--- config.mk ---
export PLATFORM = asap7
export DESIGN_NAME = inst_fetch
export DESIGN_NICKNAME = d
export VERILOG_FILES = /design/src/rtl/inst_fetch.sv
export SDC_FILE = /design/constraint.sdc
export NUM_CORES = 1
export LEC_CHECK = 0
export ABC_AREA = 1
export BUFFER_PORTS_ARGS = -buffer_cell BUFx3_ASAP7_75t_R
export CAP_MARGIN = 15
export CORE_MARGIN = 1
export CORE_UTILIZATION = 50
export CORNER = WC
export DETAILED_ROUTE_END_ITERATION = 10
export GPL_ROUTABILITY_DRIVEN = 0
export GPL_TIMING_DRIVEN = 0
export PLACE_DENSITY = 0.71
export SLEW_MARGIN = 20
export SYNTH_ARGS = -nofsm -noshare
export SYNTH_HDL_FRONTEND = slang
export SYNTH_SLANG_ARGS = --single-unit
--- constraint.sdc ---
# times in ps, capacitances in fF
create_clock -name clk -period 1111 [get_ports clk]
set_input_delay 222.2 -clock clk [delete_from_list [all_inputs] [get_ports clk]]
set_output_delay 222.2 -clock clk [all_outputs]
set_load 5 [all_outputs]
--- src/rtl/inst_fetch.sv ---
// Instruction fetch: issues pc to memory under queue credit, tags responses with their
// address, queues {pc, inst} for decode, and kills in-flight responses on redirect (br).
// Optional macro IFQ_BYPASS_EN forwards a kept response straight to decode when the queue is empty.
module inst_fetch #(
   parameter int QDEPTH    = 4,
   parameter int MAX_OUTST = 2
) (
   input  logic        clk,
   input  logic        rst,
   input  logic [31:0] pc,
   input  logic        ce,
   input  logic        br,
   output logic        stallreq,
   output logic        mem_req,
   output logic [31:0] mem_addr,
   input  logic        mem_gnt,
   input  logic        mem_rvalid,
   input  logic [31:0] mem_rdata,
   output logic        id_valid,
   output logic [31:0] id_pc,
   output logic [31:0] id_inst,
   input  logic        id_ready
);
   localparam int QW = $clog2(QDEPTH);
   localparam int CW = $clog2(QDEPTH + 1);
   localparam int OW = $clog2(MAX_OUTST + 1);
   localparam int TW = (MAX_OUTST > 1) ? $clog2(MAX_OUTST) : 1;
   localparam logic [TW-1:0] TAG_LAST = TW'(MAX_OUTST - 1);

   logic [CW-1:0] count_q, count_d;
   logic [QW-1:0] wr_ptr_q, wr_ptr_d, rd_ptr_q, rd_ptr_d;
   logic [OW-1:0] outst_q, outst_d, kill_q, kill_d;
   logic [TW-1:0] tag_wr_q, tag_wr_d, tag_rd_q, tag_rd_d;

   logic [31:0] iq_pc_q   [QDEPTH];
   logic [31:0] iq_inst_q [QDEPTH];
   logic [31:0] tag_q     [MAX_OUTST];

   logic credit_ok, accept, rsp, kept, bypass, push, pop, head_vld;

   // Credit counts both in-flight requests and queued entries so every response has a slot.
   assign credit_ok = (32'(outst_q) < 32'(MAX_OUTST)) &&
                      ((32'(outst_q) + 32'(count_q)) < 32'(QDEPTH));
   assign mem_addr  = pc;
   assign mem_req   = rst & ce & ~br & credit_ok;
   assign accept    = mem_req & mem_gnt;
   assign stallreq  = rst & ce & ~br & ~accept;

   // Responses with nothing outstanding (e.g. left over from before a reset) are ignored.
   assign rsp      = mem_rvalid & (outst_q != '0);
   assign kept     = rsp & (kill_q == '0) & ~br;
   assign head_vld = (count_q != '0);

`ifdef IFQ_BYPASS_EN
   assign bypass = kept & ~head_vld & id_ready;
`else
   assign bypass = 1'b0;
`endif

   assign push     = kept & ~bypass;
   assign pop      = head_vld & id_ready;
   assign id_valid = head_vld | bypass;
   assign id_pc    = head_vld ? iq_pc_q[rd_ptr_q]   : (bypass ? tag_q[tag_rd_q] : 32'h0);
   assign id_inst  = head_vld ? iq_inst_q[rd_ptr_q] : (bypass ? mem_rdata       : 32'h0);

   always_comb begin
      outst_d = outst_q;
      if (accept && !rsp)      outst_d = outst_q + OW'(1);
      else if (!accept && rsp) outst_d = outst_q - OW'(1);

      kill_d = kill_q;
      if (br)                         kill_d = outst_q - OW'(rsp);
      else if (rsp && kill_q != '0)   kill_d = kill_q - OW'(1);

      tag_wr_d = tag_wr_q;
      tag_rd_d = tag_rd_q;
      if (br) begin
         tag_wr_d = '0;
         tag_rd_d = '0;
      end else begin
         if (accept) tag_wr_d = (tag_wr_q == TAG_LAST) ? '0 : tag_wr_q + TW'(1);
         if (kept)   tag_rd_d = (tag_rd_q == TAG_LAST) ? '0 : tag_rd_q + TW'(1);
      end

      count_d  = count_q;
      wr_ptr_d = wr_ptr_q;
      rd_ptr_d = rd_ptr_q;
      if (br) begin
         count_d  = '0;
         wr_ptr_d = '0;
         rd_ptr_d = '0;
      end else begin
         if (push)        wr_ptr_d = wr_ptr_q + QW'(1);
         if (pop)         rd_ptr_d = rd_ptr_q + QW'(1);
         if (push && !pop)      count_d = count_q + CW'(1);
         else if (!push && pop) count_d = count_q - CW'(1);
      end
   end

   always_ff @(posedge clk or negedge rst) begin
      if (!rst) begin
         count_q  <= '0;
         wr_ptr_q <= '0;
         rd_ptr_q <= '0;
         outst_q  <= '0;
         kill_q   <= '0;
         tag_wr_q <= '0;
         tag_rd_q <= '0;
      end else begin
         count_q  <= count_d;
         wr_ptr_q <= wr_ptr_d;
         rd_ptr_q <= rd_ptr_d;
         outst_q  <= outst_d;
         kill_q   <= kill_d;
         tag_wr_q <= tag_wr_d;
         tag_rd_q <= tag_rd_d;
      end
   end

   // Storage needs no reset: outputs are masked by occupancy.
   always_ff @(posedge clk) begin
      if (accept) tag_q[tag_wr_q] <= pc;
      if (push) begin
         iq_pc_q[wr_ptr_q]   <= tag_q[tag_rd_q];
         iq_inst_q[wr_ptr_q] <= mem_rdata;
      end
   end

endmodule

# After elaboration in Yosys (flattened, before gate mapping)
# Memory sizes are Yosys's and may differ from the RTL's.
# Index checks and enable logic that the tools add are counted.
word_totals:
  ram_bits: 320
  reg_bits: 13
  elab_cells: 77
  n_memories: 3
classes:
  magnitude_cmp: 2
  n_addsub: 11
  n_bitwise: 11
  muxes: 23
  n_reduce_logical: 20
mem_list:
  columns: ["name", "depth", "width", "read_ports", "rd_clocked_by_memory_dff", "write_ports", "line_no", "source"]
  rows:
  - ["iq_inst_q", 4, 32, 1, 0, 1, "36", "logic [31:0] iq_inst_q [QDEPTH];"]
  - ["iq_pc_q", 4, 32, 1, 0, 1, "35", "logic [31:0] iq_pc_q [QDEPTH];"]
  - ["tag_q", 2, 32, 1, 0, 1, "37", "logic [31:0] tag_q [MAX_OUTST];"]
ops:
  columns: ["operator", "n"]
  rows:
  - ["$mux 32", 2]
  - ["$mux 2", 8]
  - ["$reduce_bool 2->1", 7]
  - ["$mux 1", 10]
  - ["$and 1x1->1", 9]
  - ["$mux 3", 3]
  - ["$add 2x1->2 const B", 3]
  - ["$logic_and 1x1->1", 6]
  - ["$reduce_bool 3->1", 2]
  - ["$add 2x3->4", 1]
  - ["$logic_not 1->1", 4]
  - ["$lt 4x3->1 const B", 1]
  - ["$sub 2x1->2 const B", 2]
  - ["$add 3x1->3 const B", 1]
  - ["$sub 3x1->3 const B", 1]
  - ["$add 1x1->1 const B", 2]
  - ["$logic_not 2->1", 1]
  - ["$lt 2x2->1 const B", 1]
  - ["$not 1->1", 2]
  - ["$sub 2x1->2", 1]

# Depth between registers and ports, before layout
# Gate-level depths: netlist (run 1).
depth:
  depth_word: 9
  mapped_depth: 10

# Least setup slack after synthesis (run 1)
# OpenSTA, ideal clock, no wires.
synth_timing:
  path_kind: "register to output"
  from: "register count_q[0]"
  to: "output id_inst[0]"
  n_path_buf: 1
  required_time_ps: 888.8
  t_arrival_ps: 421.7
  path_stages_with_launch: 6
  path_slack_ps: 467.1
  cell_sequence: "DFFASRHQNx1 AND2x2 NAND2x1 INVx1 BUFx2 AOI21x1"
synth_between:
  elab_chain_len: 2
synth_rtl:
  columns: ["element", "line_no", "source"]
  rows:
  - ["start, declared", "30", "logic [CW-1:0] count_q, count_d;"]
  - ["start signal, assigned", "110", "count_q <= count_d;"]
  - ["$reduce_bool 3->1", "52", "assign head_vld = (count_q != '0);"]
  - ["via id_valid", "19", "output logic id_valid,"]
  - ["$mux 32", "64", "assign id_inst = head_vld ? iq_inst_q[rd_ptr_q] : (bypass ? mem_rdata : 32'h0);"]
  - ["end, declared", "21", "output logic [31:0] id_inst,"]
# The timed path passes the listed nets, and every way through them passes these cells.

# Final worst setup path (run 1)
layout_timing:
  from: "register count_q[1]"
  to: "output id_pc[27]"
layout_between:
  elab_chain_len: 2
layout_rtl:
  columns: ["element", "line_no", "source"]
  rows:
  - ["$reduce_bool 3->1", "52", null]
  - ["$mux 32", "63", "assign id_pc = head_vld ? iq_pc_q[rd_ptr_q] : (bypass ? tag_q[tag_rd_q] : 32'h0);"]
  - ["end, declared", "20", "output logic [31:0] id_pc,"]
# No other way between the ends.

==> flow_summary.json, run 1 <==
{
  "drc": 0,
  "ioPinCount": 170,
  "fin_skew_ps": 11.7,
  "numPortBuffers": 168,
  "routedLengthm2_um": 1920,
  "synth.top_cell.area_share_pct": 42.5,
  "syn2layout_area_growth_pct": 13.5,
  "cts_tree": "done",
  "synth-seq-cells": 333,
  "fill_cells": 2295,
  "routed-wl-m4_um": 412,
  "cts_buffers": 42,
  "ant_nets": 0,
  "synth_compound_area_share_pct": 33.9,
  "max_freq_ghz": 1.19,
  "htreeDepth": 2,
  "gr-max-usage-layer": "M2",
  "worst_slew_pin_slew_ps": 186,
  "syn_avg_cell_area_um2": 0.134,
  "syn_inst": 1642,
  "yosysTopAreaCell": "DFFHQNx1",
  "clockBufferDepth": 3,
  "vias_per_cell": 7.45,
  "synth_ff_type": "DFFHQNx1",
  "slew_viol_final": 0,
  "fp.coreArea_um2": 434,
  "grt_pass1_vias": 14400,
  "fp.dieW_um": 23.0,
  "syn_area_um2": 220,
  "crit_type": "reg -> out",
  "slew_headroom_pct": 42.0,
  "synth_comb_area_leader": "compound AO/OA/AOI/OAI gates",
  "p_sw_share_pct": 35.6,
  "diodes": 0,
  "setup-violations-final": 0,
  "dp_hpwl_um": 3430,
  "r2r_setup_slack_ps": 629,
  "async_flop_share_pct": 3.90,
  "final_cell_mix": "458 x AO21x1, 320 x DFFHQNx1, 183 x BUFx3, 136 x NOR2x1, 135 x OAI21x1",
  "final_common_cell": "AO21x1",
  "rr_worst_depth": 7,
  "rsz0062_at_grt": "false",
  "cp-end-kind": "output pin",
  "leakage_uw": 3.15,
  "wire_per_inst_um": 2.36,
  "clock_latency_ps": 149,
  "ys_seq_area_share_pct": 44.7,
  "internal_power_uw": 911,
  "cp_max_fo": 10,
  "fin_crit_ps": 840,
  "power_frac_seq_pct": 39.5,
  "routed_wl_um": 4830,
  "initial_core_util_pct": 50.6,
  "crit_required_ps": 889,
  "period_share_pct": 75.6,
  "grt_pass1_wl_um": 7510,
  "cts_sinks": 333,
  "start_kind": "register",
  "cap_violations": 0,
  "dieArea_um2": 527,
  "p_per_area_nw_per_um2": 5700,
  "m3_usage_pct": 22.6,
  "track_usage_pct": 11.0,
  "drive_gt1_share_pct": 29.3,
  "fp.dieH_um": 23.0,
  "yosysUniqueCellTypes": 32,
  "dr_total_vias": 15300,
  "grt_util_m2_pct": 25.9,
  "hold_violations": 0,
  "cts_hold_buffers": 0,
  "overflow": 0,
  "grt.m4_usage_pct": 2.51,
  "p_comb_share_pct": 44.7,
  "yosys-top-cells-area": "DFFHQNx1 42%, AO21x1 18%, OAI21x1 7.2%",
  "synthSimpleGateAreaFrac_pct": 13.3,
  "first_pass_iters": 4,
  "ys_warn_count": 1,
  "rows": 77,
  "tns_ps": 0,
  "post_cts_resized": 0,
  "hold_path.class": "in -> async",
  "wl_m3_um": 2360,
  "irDropWorstVdd_mv": 2.64,
  "postCtsSetupBuffers": 0,
  "first_iter_violations": 230,
  "status": "finished clean",
  "arrival_ps": 617,
  "synth_xor_area_share_pct": 0.0730,
  "switching_power_uw": 506,
  "utilization_pct": 57.4,
  "yosys.area_share.adder_pct": 0,
  "layout.nets": 1937,
  "path_clk_slew_ps": 24,
  "grt_max_degree": 15,
  "clockPowerShare_pct": 15.8,
  "root_buffer": "BUFx4"
}
[layout make-up]
cell class	count	area (um^2)	share of cell area (%)
clock inverter	2	0.146	0.0585
buffer	162	15.0	6.00
tap	154	4.49	1.80
multi-input combinational	1089	104	41.6
inverter	57	2.62	1.05
tie	13	0.569	0.228
sequential	333	98.2	39.4
clock buffer	70	9.87	3.96
timing repair buffer	168	14.7	5.89
[power by group through the flow]
stage / Sequential, uW / Combinational [uW] / Clock, uW
after global placement: 570 / 632 / 0
after floorplan: 563 / 505 / 0
final: 561 / 635 / 225
after CTS: 561 / 639 / 226
after detailed placement: 571 / 636 / 0
after global routing: 568 / 665 / 236
[path summary, 6_finish.rpt]
check                                   from               end
worst min register to register  tag_q[0][21]      tag_q[0][21]
min in group clk                tag_q[0][21]      tag_q[0][21]
worst max register to register    outst_q[0]  iq_inst_q[1][21]
worst max-delay path              count_q[1]         id_pc[27]
max in group asynchronous                rst         kill_q[0]
worst min-delay path                     rst       rd_ptr_q[0]
[cells in the mapped netlist, types with 13 or more instances]
master / n
AO21x2: 32
AOI21x1: 100
BUFx3: 15
DFFASRHQNx1: 13
INVx1: 53
AO21x1: 458
NOR2x1: 136
OAI21x1: 135
OA21x2: 34
BUFx2: 115
BUFx6f: 18
DFFHQNx1: 320
NAND2x1: 103
AND2x2: 75
[routing by layer]
| metal | up-vias | share of wire (%) |
|---|---|---|
| M3 | 821 | 49 |
| M6 | 0 | 0 |
| M5 | 0 | 2.8 |
| M2 | 8342 | 40 |
| M7 | - | 0 |
| M4 | 159 | 8.5 |
| M1 | 5938 | - |
[metrics by stage]
step	cells	hold slack (ps)	cell area, um^2	setup slack, ps	total power, uW
finish	2048	72.5	249	271	1420
global route	2048	59.0	249	234	1470
CTS	2048	65.7	249	261	1430
detailed placement	1976	74.5	239	426	1210
global placement	1976	74.3	239	431	1200
floorplan	1654	72.4	220	467	1070
[registers in the layout, indices dropped and copies added, names as in the netlist]
register and cells:
iq_inst_q 128, iq_pc_q 128, tag_q 64, count_q 3, kill_q 2, outst_q 2
rd_ptr_q 2, wr_ptr_q 2, tag_rd_q 1, tag_wr_q 1
[logic make-up after synthesis]
kind of cell / count (synthesis)
compound gates: 761
xor+xnor: 1
buf+inv: 219
flops: 333
other cells: 1
simple gates: 327
[critical path, cell delays in order (launching register included)]
cell	delay, ps
DFFASRHQNx1	106
AND2x2	51
NAND2x1	24
INVx1	93
BUFx2	104
AOI21x1	36
BUFx3	45
Power figures use the tool's default switching activity.
==> run 2, diff against run 1 <==
--- a/config.mk
+++ b/config.mk
@@ -14,7 +14,7 @@
 export DETAILED_ROUTE_END_ITERATION = 10
 export GPL_ROUTABILITY_DRIVEN = 0
 export GPL_TIMING_DRIVEN = 0
-export PLACE_DENSITY = 0.71
+export PLACE_DENSITY = 0.74
 export SLEW_MARGIN = 20
 export SYNTH_ARGS = -nofsm -noshare
 export SYNTH_HDL_FRONTEND = slang
==> constraint.sdc (replaced) <==
# times in ps, capacitances in fF
create_clock -name clk -period 710 [get_ports clk]
set_input_delay 142 -clock clk [delete_from_list [all_inputs] [get_ports clk]]
set_output_delay 142 -clock clk [all_outputs]
set_load 5 [all_outputs]
==> flow_summary.json, run 2 (synthesized netlist as in run 1, its figures left out) <==
{
  "status": "finished clean",
  "dr_total_vias": 15100,
  "clockBufferDepth": 3,
  "overflow": 0,
  "start_kind": "register",
  "root_buffer": "BUFx4",
  "rows": 77,
  "diodes": 0,
  "setup-violations-final": 0,
  "cap_violations": 0,
  "grt_pass1_vias": 14500,
  "cp_slowest_stage_delay_ps": 109,
  "fin_skew_ps": 10.3,
  "cts_tree": "done",
  "cts_buffers": 42,
  "arrival_ps": 535,
  "htreeDepth": 2,
  "dp_hpwl_um": 3420,
  "clock_latency_ps": 147,
  "crit-reg2reg-launch": "outst_q[0]",
  "drive_gt1_share_pct": 29.5,
  "p_per_area_nw_per_um2": 8890,
  "syn2layout_area_growth_pct": 13.7,
  "first_pass_iters": 4,
  "worst_slew_pin_slew_ps": 122,
  "largestRegisters": "iq_inst_q x128, iq_pc_q x128, tag_q x64",
  "irDropWorstVdd_mv": 3.97,
  "grt_max_degree": 15,
  "routedLengthm2_um": 1850,
  "initial_core_util_pct": 50.6,
  "rr_worst_depth": 7,
  "ant_nets": 0,
  "utilization_pct": 57.5,
  "leakage_uw": 3.16,
  "ioPinCount": 170,
  "crit_type": "reg -> out",
  "numPortBuffers": 168,
  "fin_crit_ps": 677,
  "cts_sinks": 333,
  "vias_per_cell": 7.36,
  "fp.coreArea_um2": 434,
  "drc": 0,
  "first_iter_violations": 214,
  "track_usage_pct": 10.8,
  "cp_slowest_cell": "DFFASRHQNx1",
  "p_total_uw": 2220,
  "routed-wl-m4_um": 434,
  "hold_violations": 0,
  "cp_max_fo": 10,
  "final_cell_mix": "458 x AO21x1, 320 x DFFHQNx1, 193 x BUFx3, 136 x NOR2x1, 135 x OAI21x1",
  "layout.nets": 1943,
  "tns_ps": 0,
  "grt_pass1_wl_um": 7410,
  "r2r_setup_slack_ps": 231,
  "period_share_pct": 95.4,
  "rsz0062_at_grt": "false",
  "wire_per_inst_um": 2.30,
  "cp_cell_sequence": "AND2x2 > NAND2x1 > INVx3 > BUFx3 > AOI21x1 > BUFx3",
  "fill_cells": 2277,
  "path_buf_inv": 3,
  "hold_path.class": "in -> async",
  "path_clk_slew_ps": 23,
  "fp.dieW_um": 23.0,
  "cpLargestDelayFamily": "buffers and inverters",
  "dieArea_um2": 527,
  "fp.dieH_um": 23.0,
  "routed_wl_um": 4730,
  "worst_path_most_repeated_cell": "BUFx3",
  "slew_viol_final": 0,
  "crit_required_ps": 568,
  "worst_r2r_endpoint": "iq_inst_q[1][18]",
  "wl_m3_um": 2320,
  "slew_headroom_pct": 61.8,
  "cp-end-kind": "output pin",
  "final_common_cell": "AO21x1",
  "max_freq_ghz": 1.48
}
[run 2: where the power goes]
part	leakage [uW]	switching, uW	internal, uW
combinational	1.93	528	466
clock	0.174	151	194
sequential	1.05	110	767
[run 2: metal layers]
layer	vias to the layer above	share of wire, %	global-route usage (%)
M1	5949	-	-
M2	8256	39	25.3
M3	751	49	22.1
M4	149	9.2	2.88
M5	0	2.7	2.19
M6	0	0	0
M7	-	0	0
[run 2: how the worst max path moves through the flow]
stage                    start          to  cells after the start
floorplan           count_q[0]  id_inst[0]                      5
global placement    count_q[0]   id_pc[25]                      6
detailed placement  count_q[0]   id_pc[25]                      6
CTS                 count_q[0]   id_pc[25]                      6
global route        count_q[1]   id_pc[25]                      6
finish              count_q[1]   id_pc[25]                      6
[run 2: metrics by stage]
step	std cells	setup WS (ps)	instance area, um^2	hold WS [ps]
after detailed placement	1976	112	239	75.1
after CTS	2048	0.132	249	11.2
after global routing	2053	0.971	250	1.37
after floorplan	1654	146	220	72.4
final	2053	33.0	250	17.3
after global placement	1976	113	239	74.4
[run 2: what timing repair did]
action,CTS,global route
setup buffers,0,5
hold endpoints to repair,13,0
endpoints found under the setup margin,60,60
hold buffers,1,0
gates resized for setup,7,5
[run 2: final cells by class]
cell class | count | area (um^2) | share of cell area (%)
multi-input combinational | 1089 | 104 | 41.5
sequential | 333 | 98.2 | 39.3
timing repair buffer | 174 | 15.1 | 6.06
buffer | 162 | 15.1 | 6.05
clock buffer | 70 | 9.74 | 3.90
tap | 154 | 4.49 | 1.80
inverter | 57 | 2.65 | 1.06
tie | 13 | 0.569 | 0.228
clock inverter | 1 | 0.0729 | 0.0292
[run 2: worst reg2reg max path, stage delays in order (launching register included)]
cell and delay (ps):
DFFASRHQNx1 92, BUFx6f 40, AOI21x1 53, NAND2x2 48, OR3x2 90, INVx6 35, BUFx3 54, AO21x2 43
==> run 3, diff against run 2 <==
--- a/config.mk
+++ b/config.mk
@@ -15,6 +15,7 @@
 export GPL_ROUTABILITY_DRIVEN = 0
 export GPL_TIMING_DRIVEN = 0
 export PLACE_DENSITY = 0.74
+export RECOVER_POWER = 25
 export SLEW_MARGIN = 20
 export SYNTH_ARGS = -nofsm -noshare
 export SYNTH_HDL_FRONTEND = slang
==> flow_summary.json, run 3 (synthesized netlist as in run 1, its figures left out) <==
{
  "track_usage_pct": 10.8,
  "grt_pass1_vias": 14500,
  "grt_util_m2_pct": 25.3,
  "first_pass_iters": 4,
  "drc": 0,
  "cp_max_fo": 10,
  "status": "finished clean",
  "wire_per_inst_um": 2.31,
  "gr-max-usage-layer": "M2",
  "slew_headroom_pct": 54.9,
  "vias_per_cell": 7.37,
  "cp-end-kind": "output pin",
  "leakage_uw": 3.10,
  "diodes": 0,
  "fin_area_um2": 248,
  "arrival_ps": 534,
  "layout.nets": 1943,
  "grt_max_degree": 15,
  "cts_sinks": 333,
  "syn2layout_area_growth_pct": 13.1,
  "clock_latency_ps": 147,
  "hold_path.class": "in -> async",
  "slew_viol_final": 0,
  "utilization_pct": 57.2,
  "tns_ps": 0,
  "fp.dieH_um": 23.0,
  "cts_tree": "done",
  "ioPinCount": 170,
  "ant_nets": 0,
  "period_share_pct": 95.3,
  "dp_hpwl_um": 3420,
  "final_common_cell": "AO21x1",
  "htreeDepth": 2,
  "numPortBuffers": 168,
  "start_kind": "register",
  "dieArea_um2": 527,
  "largestRegisters": "iq_inst_q x128, iq_pc_q x128, tag_q x64",
  "grt_pass1_wl_um": 7410,
  "overflow": 0,
  "drive_gt1_share_pct": 29.3,
  "first_iter_violations": 228,
  "clockBufferDepth": 3,
  "cts_buffers": 42,
  "root_buffer": "BUFx4",
  "hold_violations": 0,
  "final_cell_mix": "458 x AO21x1, 320 x DFFHQNx1, 176 x BUFx2, 156 x BUFx3, 137 x NOR2x1",
  "max_freq_ghz": 1.48,
  "grt.m4_usage_pct": 2.88,
  "crit_required_ps": 568,
  "fin_skew_ps": 10.4,
  "fp.coreArea_um2": 434,
  "setup-violations-final": 0,
  "routed_wl_um": 4740,
  "rows": 77,
  "dr_total_vias": 15100,
  "m3_usage_pct": 22.1,
  "fp.dieW_um": 23.0,
  "rsz0062_at_grt": "false",
  "worst_slew_pin_slew_ps": 144,
  "irDropWorstVdd_mv": 3.97,
  "initial_core_util_pct": 50.6,
  "fin_crit_ps": 676,
  "cap_violations": 0,
  "crit_type": "reg -> out",
  "path_clk_slew_ps": 23,
  "p_per_area_nw_per_um2": 8920,
  "placed_cell_area_um2": 239
}
[run 3: critical path: stages (launching register included)]
cell and delay [ps]:
DFFASRHQNx1 95, INVx1 23, BUFx2 55, BUFx2 63, AO21x1 40, AO21x1 36
AOI21x1 25, BUFx3 44
[run 3: what timing repair did]
action	CTS	global route
hold buffers	1	0
setup buffers	0	5
resized for setup	7	5
endpoints found under the setup margin	60	60
hold endpoints to repair	13	0
[run 3: final timing paths]
check	start	to	slack (ps)	cells past startpoint
setup / recovery	rd_ptr_q[1]	id_pc[25]	34	7
hold / removal	rst	kill_q[0]	27	2
setup reg to reg	outst_q[0]	iq_pc_q[0][27]	142	9
hold reg to reg	tag_q[0][4]	tag_q[0][4]	75	1
max in group asynchronous	rst	tag_wr_q	649	2
min in group clk	pc[16]	tag_q[0][16]	30	3
[run 3: per-layer routing]
metal  share of wire (%)  up-vias  routed length (um)
M1                     -     5949                   -
M2                    39     8309                1860
M3                    49      731                2320
M4                   9.1      143                 431
M5                   2.6        0                 125
M6                     0        0                   0
M7                     0        -                   0
[run 3: where the power goes]
group,total [uW],switching (uW),leakage [uW],internal [uW]
logic,994,528,1.87,463
clock network,345,151,0.174,194
registers,878,110,1.05,767
[run 3: layout make-up]
class	instances	area [um^2]
Clock inverter	1	0.0729
Inverter	57	2.62
Fill cell	2309	186
Sequential cell	333	98.2
Multi-Input combinational cell	1089	104
Tie cell	13	0.569
Buffer	162	14.3
Clock buffer	70	9.74
Tap cell	154	4.49
Timing Repair Buffer	174	14.7
[run 3: through the flow]
step	cells	hold WS [ps]	total power [uW]	worst slack, ps
final	2053	26.8	2220	33.6
after CTS	2048	11.2	2220	0.132
after global routing	2053	12.6	2290	0.971
after floorplan	1654	72.4	1670	146
after detailed placement	1976	75.1	1890	112
after global placement	1976	74.4	1880	113
